<file path="config.mk">
export PLATFORM = ihp-sg13g2
export DESIGN_NAME = fetch_queue
export DESIGN_NICKNAME = d
export VERILOG_FILES = /design/src/rtl/fetch_pkg.sv /design/src/rtl/fetch_fifo.sv /design/src/rtl/fetch_queue.sv
export SDC_FILE = /design/constraint.sdc
export NUM_CORES = 1
export LEC_CHECK = 0
export ABC_AREA = 1
export BUFFER_PORTS_ARGS = -buffer_cell sg13g2_buf_2
export CORE_AREA = 35 35 224 208
export CTS_BUF_LIST = sg13g2_buf_4 sg13g2_buf_8
export DETAILED_ROUTE_END_ITERATION = 10
export DIE_AREA = 0 0 259 243
export HOLD_SLACK_MARGIN = 0.08
export PLACE_DENSITY = 0.76
export SKIP_LAST_GASP = 1
export SYNTH_ARGS = -nofsm -noshare
export SYNTH_HDL_FRONTEND = slang
export SYNTH_SLANG_ARGS = --single-unit
export TNS_END_PERCENT = 10
</file>
<file path="constraint.sdc">
create_clock -name clk -period 1.28 [get_ports clk]
set_clock_uncertainty 0.1 [all_clocks]
set_input_delay 0.064 -clock clk [delete_from_list [all_inputs] [get_ports clk]]
set_output_delay 0.064 -clock clk [all_outputs]
set_load 0.005 [all_outputs]
</file>
<file path="src/rtl/fetch_pkg.sv">
// Shared widths, constants and the queue entry type for the instruction-fetch stage.
package fetch_pkg;

  localparam int FETCH_ADDR_W  = 8;
  localparam int FETCH_INSTR_W = 32;
  localparam int FETCH_DEPTH   = 4;

  localparam logic [FETCH_INSTR_W-1:0] NOP_INSTR = 32'h0000_0013;

  typedef struct packed {
    logic [FETCH_INSTR_W-1:0] instr;
    logic [FETCH_ADDR_W-1:0]  pc;
  } fetch_entry_t;

endpackage

</file>
<file path="src/rtl/fetch_fifo.sv">
// Synchronous DEPTH-entry FIFO of fetch_entry_t with push, pop, clear, occupancy count
// and async active-high reset. Push and pop at full are both accepted.
module fetch_fifo
  import fetch_pkg::*;
#(
  parameter int DEPTH = FETCH_DEPTH,
  parameter int CNT_W = $clog2(DEPTH + 1)
) (
  input  logic               clk,
  input  logic               reset,
  input  logic               push,
  input  logic               pop,
  input  logic               clear,
  input  fetch_entry_t       wr_entry,
  output fetch_entry_t       rd_entry,
  output logic [CNT_W-1:0]   count
);

  localparam int PTR_W = $clog2(DEPTH);

  fetch_entry_t     mem [DEPTH];
  logic [PTR_W-1:0] wr_ptr;
  logic [PTR_W-1:0] rd_ptr;
  logic             do_push;
  logic             do_pop;

  assign do_pop   = pop && (count != '0);
  assign do_push  = push && ((count != CNT_W'(DEPTH)) || do_pop);
  assign rd_entry = mem[rd_ptr];

  // NOTE: sequential state uses <= so every register samples pre-edge values.
  always_ff @(posedge clk or posedge reset) begin
    if (reset) begin
      wr_ptr <= '0;
      rd_ptr <= '0;
      count  <= '0;
    end else if (clear) begin
      rd_ptr <= wr_ptr;
      count  <= '0;
    end else begin
      if (do_push) wr_ptr <= wr_ptr + PTR_W'(1);
      if (do_pop)  rd_ptr <= rd_ptr + PTR_W'(1);
      case ({do_push, do_pop})
        2'b10:   count <= count + CNT_W'(1);
        2'b01:   count <= count - CNT_W'(1);
        default: ;
      endcase
    end
  end

  // NOTE: storage is not reset; count gates every read, so stale words are never exposed.
  always_ff @(posedge clk) begin
    if (do_push && !clear) mem[wr_ptr] <= wr_entry;
  end

endmodule

</file>
<file path="src/rtl/fetch_queue.sv">
// Instruction-fetch stage: credit-based imem reads, tagged queue, valid/ready to decode.
// Optional same-cycle bypass of an empty queue via FETCH_QUEUE_BYPASS_EN.
module fetch_queue
  import fetch_pkg::*;
#(
  parameter int ADDR_W  = FETCH_ADDR_W,
  parameter int INSTR_W = FETCH_INSTR_W,
  parameter int DEPTH   = FETCH_DEPTH
) (
  input  logic               clk,
  input  logic               reset,
  input  logic [ADDR_W-1:0]  pc_in,
  output logic               pc_stall,
  input  logic               flush,
  output logic               imem_req,
  output logic [ADDR_W-1:0]  imem_addr,
  input  logic [INSTR_W-1:0] imem_rdata,
  output logic               out_valid,
  input  logic               out_ready,
  output logic [INSTR_W-1:0] out_instr,
  output logic [ADDR_W-1:0]  out_pc
);

  localparam int CNT_W = $clog2(DEPTH + 1);

  logic              inflight;
  logic              kill;
  logic [ADDR_W-1:0] req_pc;
  logic [CNT_W-1:0]  fifo_count;
  logic [CNT_W:0]    occupied;
  logic              has_credit;
  logic              issue;
  logic              resp_valid;
  logic              fifo_empty;
  logic              push;
  logic              pop;
  fetch_entry_t      rd_entry;
  fetch_entry_t      head;

  // Outstanding read counts against capacity so its response always has a slot.
  assign occupied   = {1'b0, fifo_count} + (CNT_W + 1)'(inflight);
  assign has_credit = occupied < (CNT_W + 1)'(DEPTH);
  assign issue      = has_credit && !flush;
  assign imem_req   = issue && !reset;
  assign imem_addr  = pc_in;
  assign pc_stall   = !has_credit && !flush && !reset;

  assign resp_valid = inflight && !kill && !flush;
  assign fifo_empty = (fifo_count == '0);
  assign pop        = out_ready && !fifo_empty;

  always_comb begin
    // NOTE: every output of this block gets a default first, so no latch is inferred.
    head      = rd_entry;
    out_valid = !fifo_empty;
    push      = resp_valid;
`ifdef FETCH_QUEUE_BYPASS_EN
    if (resp_valid && fifo_empty) begin
      out_valid = 1'b1;
      head      = '{instr: imem_rdata, pc: req_pc};
      push      = !out_ready;
    end
`endif
  end

  assign out_instr = out_valid ? head.instr : '0;
  assign out_pc    = out_valid ? head.pc    : '0;

  always_ff @(posedge clk or posedge reset) begin
    if (reset) begin
      inflight <= 1'b0;
      kill     <= 1'b0;
      req_pc   <= '0;
    end else begin
      inflight <= issue;
      kill     <= flush;
      if (issue) req_pc <= pc_in;
    end
  end

  fetch_fifo #(
    .DEPTH (DEPTH),
    .CNT_W (CNT_W)
  ) u_fifo (
    .clk      (clk),
    .reset    (reset),
    .push     (push),
    .pop      (pop),
    .clear    (flush),
    .wr_entry ('{instr: imem_rdata, pc: req_pc}),
    .rd_entry (rd_entry),
    .count    (fifo_count)
  );

endmodule

</file>
==> results of run 1 <==
-- layer usage --
metal	global-route usage (%)	vias up	part of all wire, %
Metal1	-	4002	-
Metal2	16.1	3141	55
Metal3	10.5	151	43
Metal4	0	3	2.6
Metal5	0	-	0.025
-- layout make-up --
type                            count  area (µm²)  share of cell area (%)
Clock buffer                       49        1160                    5.56
Multi-Input combinational cell    624        5620                    27.0
Tie cell                          160        1160                    5.59
Timing Repair Buffer              284        3560                    17.1
Clock inverter                     15        81.6                   0.393
Sequential cell                   177        8680                    41.8
Inverter                           92         524                    2.52
-- report_power, final --
part | internal, W | switching (W)
sequential | 0.0109 | 0.000728
combinational | 0.00400 | 0.00387
clock | 0.00284 | 0.00163
-- worst max-delay path, cell delays in order, from the launching register on --
cell,delay (ns)
dfrbpq_1,0.17
nand3b_1,0.17
inv_2,0.07
nand2_2,0.10
nor2_2,0.11
nand2_2,0.11
buf_1,0.10
buf_4,0.10
buf_4,0.09
o21ai_1,0.10
-- what timing repair did --
action / in CTS / in global routing
endpoints found under the hold margin: 147 / 0
pin swaps: 1 / 39
hold buffers: 48 / 0
setup buffers: 1 / 15
endpoints found under the setup margin: 59 / 185
gates cloned: 0 / 0
resized for setup: 50 / 65
-- flip-flops by register name, summed over array words and instances, names as in the netlist --
signal,cells
u_fifo.mem,160
req_pc,8
kill,1
u_fifo.count,3
u_fifo.wr_ptr,2
inflight,1
u_fifo.rd_ptr,2
-- cell families after synthesis --
group,count (synthesis),share of synthesized area (%)
DFF,177,54.7
AOI/OAI and AO/OA,296,17.9
and+or+nand+nor,326,16.7
other,1,0.0458
buffers and inverters,170,10.4
xor gates and xnor gates,2,0.183
-- stage by stage --
step	instances	TNS [ns]	util, %
2_1_floorplan	1131	0	-
3_5_place_dp	1273	-0.0157	56.0
5_1_grt	1401	-14.70	64.7
4_1_cts	1386	-1.82	63.0
6_report	1401	-2.61	64.7
3_3_place_gp	1273	0	56.0
-- final timing paths --
check	startpoint	endpoint	slack, ns	cells past startpoint
min	flush	u_fifo.rd_ptr[1]$_DFFE_PP0P_	0.1	4
min reg2reg	u_fifo.mem[1][31]$_DFFE_PP_	u_fifo.mem[1][31]$_DFFE_PP_	0.19	2
max in group asynchronous	reset	u_fifo.wr_ptr[0]$_DFFE_PP0P_	0.48	4
max	kill$_DFF_PP0_	u_fifo.mem[2][15]$_DFFE_PP_	-0.08	9
min in group asynchronous	reset	kill$_DFF_PP0_	0.32	3
max reg2reg	kill$_DFF_PP0_	u_fifo.mem[2][15]$_DFFE_PP_	-0.08	9
-- cells in the final DEF, fill, tap and decap left out, types with 46 or more instances in the layout --
cell type and count:
buf_1 54, inv_1 102, tiehi 160, nand2_1 168, nand2b_1 83, dfrbpq_1 173
o21ai_1 203, buf_8 78, dlygate4sd3_1 48, nand3_1 46, buf_2 124
==> out/qor.csv, run 1 <==
metric;value;unit
yosys.area.top_type_share;54.7;%
place_congestion;0.519;
path_class;reg2reg;
start_kind;flop;
required;1.34;ns
worst_pin_slew;0.213;ns
rsz0062_at_grt;true;
wire_per_inst;22.6;µm
syn_inst;972;
grt_max_degree;17;
drc;0;
grt_pass1_wl;48000;µm
grt.overflow.total;0;
ys_seq_area_share;54.7;%
drt_iter0_drc;292;
clk_path_buf_depth;3;
io_pins;95;
portBuffers;94;
post_drt_via_cell_ratio;5.21;
wl_metal3;13500;µm
synthTopCellsByCount;o21ai_1 (203), dfrbpq_1 (177), nand2_1 (172);
cts_tree;built;
antenna_cells;0;
worstPathArrival;1.42;ns
violations;fanout limit, setup timing;
synth_top_area_cell;dfrbpq_1;
max_freq;736;MHz
synth_warnings;1;
postRouteAntennaNets;0;
postRouteWirelength;31600;µm
cts_made_buffers;49;
hold_viol;0;
cts.clk_slew.worst_paths;0.03;ns
wl_metal2;17300;µm
h-tree-depth;5;
drive_gt1_share;19.3;%
synth_cell_type_count;26;
post-place-ws;-0.0157;ns
dieHeight;243;µm
synth_most_common_cell;o21ai_1;
min_path_type;in2reg;
critPathCaptureType;flop;
power;0.0239;W
num_rows;45;
taps;0;
period_needed;1.36;ns
final.period_utilization;106;%
syn_avg_cell_area;16.3;µm²
ys.flop_type;dfrbpq_1;
grt_pass1_vias;7390;
antenna_found_initial;0;
nNetsFinal;1432;
post-dp-hpwl;23100;µm
synth_area;15900;µm²
finalMaxSlewViolations;0;
placeableCoreArea;32100;µm²
root_buffer;buf_8;
grt_usage;6.51;%
finalInstanceArea;20800;µm²
wl_metal4;819;µm
initial_utilization;49.4;%
worst_slack;-0.0790;ns
die_area;62900;µm²
finalSetupViolCount;93;
cp_max_fo;7;
num-fill-cells;1600;
maxCapViolCount;0;
synth.area.top_cells;dfrbpq_1 (55%), o21ai_1 (12%), nand2_1 (7.9%), nand2b_1 (4.8%), a21o_1 (3.2%);
clkSinkCount;177;
hold_ws;0.0996;ns
clk_latency;0.31;ns
die_width;259;µm
syn2layout_area_growth;31.1;%
drt_first_pass_iters;4;
relSlewSlack;91.5;%
synth_seq_cells;177;
num_vias;7297;
ir_drop;21.0;mV
outcome;finished with violations;
p_per_area;1150;nW/µm²
p_leak;861;nW
place_area;18000;µm²
fanout_violations;1;
No activity file was read; power rests on OpenSTA's default activity.
==> run 2: changes to the inputs <==
- SETUP_SLACK_MARGIN: default -> 0.05
- TNS_END_PERCENT: 10 -> default
==> run 2 against run 1 <==
Against the previous run:
- total power up 4.7%
- critical path depth down 3
- combinational power grew 13%
- non-clock buffer count up 21
- fmax is 0.12% higher
- via count grew 4.8%
- setup slack gained 0.0017 ns
- the run still ends with fanout limit, setup timing unresolved
- global-route usage grew 0.17 points
- sequential share of layout area decreased by 3.6 points
- register-to-register slack barely moved
==> out/qor.csv, run 2 (same netlist as run 1, synthesis figures left out) <==
metric;value;unit;change
ir_drop;24.7;mV;+18%
postRouteAntennaNets;0;;unchanged
portBuffers;94;;unchanged
post-dp-hpwl;23100;µm;unchanged
taps;0;;unchanged
grt.overflow.total;0;;unchanged
num_vias;7650;;+4.8%
outcome;finished with violations;;
maxCapViolCount;0;;unchanged
dieHeight;243;µm;unchanged
initial_utilization;49.4;%;unchanged
wire_per_inst;24.6;µm;+9.2%
place_congestion;0.519;;unchanged
root_buffer;buf_8;;
start_kind;flop;;
cts_made_buffers;49;;unchanged
min_path_type;in2reg;;
wl_metal3;14100;µm;+4.8%
antenna_cells;0;;unchanged
required;1.12;ns;-0.22 ns
clkSinkCount;177;;unchanged
antenna_found_initial;0;;unchanged
post_drt_via_cell_ratio;5.38;;+3.3%
postRouteWirelength;35000;µm;+11%
nNetsFinal;1453;;+1.5%
reg.largest.list;u_fifo.mem: 160 flops, req_pc: 8 flops, u_fifo.count: 3 flops;;
max_freq;737;MHz;+0.12%
cts_tree;built;;
die_area;62900;µm²;unchanged
num_rows;45;;unchanged
wl_metal4;1260;µm;+54%
period_needed;1.36;ns;-0.00168 ns
grt_max_degree;17;;unchanged
drc;0;;unchanged
worstPathCellList;buf_8 > buf_8 > o21ai_1 > a21o_1 > a21oi_1 > buf_2;;
path_class;reg2out;;
clk_path_buf_depth;3;;unchanged
critPathCaptureType;output pin;;
largest_register;u_fifo.mem;;
cp.buffers_inverters;3;;-1
wl_metal2;19600;µm;+14%
drt_first_pass_iters;4;;unchanged
fanout_violations;1;;unchanged
num-fill-cells;1348;;-16%
worst_pin_slew;0.211;ns;-0.00212 ns
drt_iter0_drc;349;;+20%
grt_pass1_wl;49200;µm;+2.5%
clk_latency;0.31;ns;about the same
finalSetupViolCount;55;;-41%
cpPeakStageDelay;0.23;ns;+0.06 ns
slowest_stage;dfrbpq_2;;
place_area;18000;µm²;unchanged
r2r_slack;-0.07;ns;about the same
p_per_area;1100;nW/µm²;-4.4%
final_common_cell;o21ai_1;;
utilization;70.9;%;+6.2 points
grt_usage;6.67;%;+0.17 points
hold_viol;0;;unchanged
relSlewSlack;91.6;%;about the same
reg2reg_from;kill$_DFF_PP0_;;
placeableCoreArea;32100;µm²;unchanged
crit_top_cell;buf_8;;
p_leak;814;nW;-5.5%
post-place-cells;1273;;unchanged
cp_max_fo;8;;+1
grt_pass1_vias;7529;;+1.9%
hold_start;flush;;
hold_end;u_fifo.wr_ptr[0]$_DFFE_PP0P_;;
rsz0062_at_grt;true;;
final_cell_mix;o21ai_1 (203), dfrbpq_1 (172), tiehi (160), nand2_1 (116), buf_2 (109);;
crit_family;compound AO/OA/AOI/OAI gates;;
power;0.0251;W;+4.7%
instances_no_fill;1422;;+1.5%
regToRegEndpoint;u_fifo.mem[2][7]$_DFFE_PP_;;
largest_reg_flops;160;;unchanged
h-tree-depth;5;;unchanged
cts.clk_slew.worst_paths;0.03;ns;about the same
r2r_cells;9;;unchanged
drive_gt1_share;25.6;%;+6.3 points
worst_slack;-0.0773;ns;+0.00168 ns
worstPathArrival;1.19;ns;-0.23 ns
tns;-0.995;ns;+1.61 ns
violations;fanout limit, setup timing;;
finalMaxSlewViolations;0;;unchanged
final.period_utilization;106;%;-0.13 points
die_width;259;µm;unchanged
hold_depth;7;;+3
syn2layout_area_growth;43.6;%;
io_pins;95;;unchanged
finalInstanceArea;22800;µm²;+9.5%
==> run 2: layout make-up <==
class                      instances  area (µm²)  share of cell area (%)
sequential                       177        8680                    38.1
inverter                          92         524                    2.30
tie                              160        1160                    5.10
timing repair buffer             305        5300                    23.3
clock buffer                      49        1160                    5.08
multi-input combinational        624        5860                    25.7
clock inverter                    15        81.6                   0.359
==> run 2: how the worst max path moves through the flow <==
stage | cells past startpoint | from | end | slack, ns
final | 6 | u_fifo.rd_ptr[0]$_DFFE_PP0P_ | out_instr[15] | -0.08
after global routing | 7 | u_fifo.rd_ptr[0]$_DFFE_PP0P_ | out_pc[6] | -0.16
after CTS | 7 | u_fifo.rd_ptr[0]$_DFFE_PP0P_ | out_pc[5] | -0.04
after detailed placement | 10 | flush | u_fifo.mem[2][36]$_DFFE_PP_ | -0.02
after global placement | 10 | flush | u_fifo.mem[0][19]$_DFFE_PP_ | 0.04
after floorplan | 9 | inflight$_DFF_PP0_ | u_fifo.mem[3][0]$_DFFE_PP_ | 0.17
==> run 2: tightest hold or removal path, delay by kind of cell <==
| kind | cells | cell delay (ns) |
|---|---|---|
| buf+inv | 4 | 0.24 |
| xor+xnor | 1 | 0.05 |
| simple gates | 2 | 0.12 |
==> run 2: stage by stage <==
stage | setup WS (ns) | hold slack [ns]
floorplan | 0.166 | -0.00377
global placement | 0.0400 | 0.135
detailed placement | -0.0157 | 0.139
CTS | -0.0376 | 0.0887
global route | -0.162 | 0.102
finish | -0.0773 | 0.116
==> run 2: repair_timing <==
item	4_1_cts	5_1_grt
pin swaps	50	46
cloned	0	0
hold buffers	45	0
setup buffers	11	30
resized for setup	133	188
setup endpoints to repair	155	191
hold endpoints to repair	146	0
==> run 2: layer usage <==
layer	GRT usage, %	part of all wire [%]	up-vias
Metal2	16.8	56	3391
Metal1	-	-	4050
Metal5	0	0	-
Metal3	10.5	40	209
Metal4	0.0410	3.6	0
==> run 2: power by group <==
| group | internal [W] | switching (W) |
|---|---|---|
| combinational | 0.00463 | 0.00426 |
| clock | 0.00284 | 0.00165 |
| sequential | 0.0109 | 0.000799 |
| total | 0.0184 | 0.00671 |
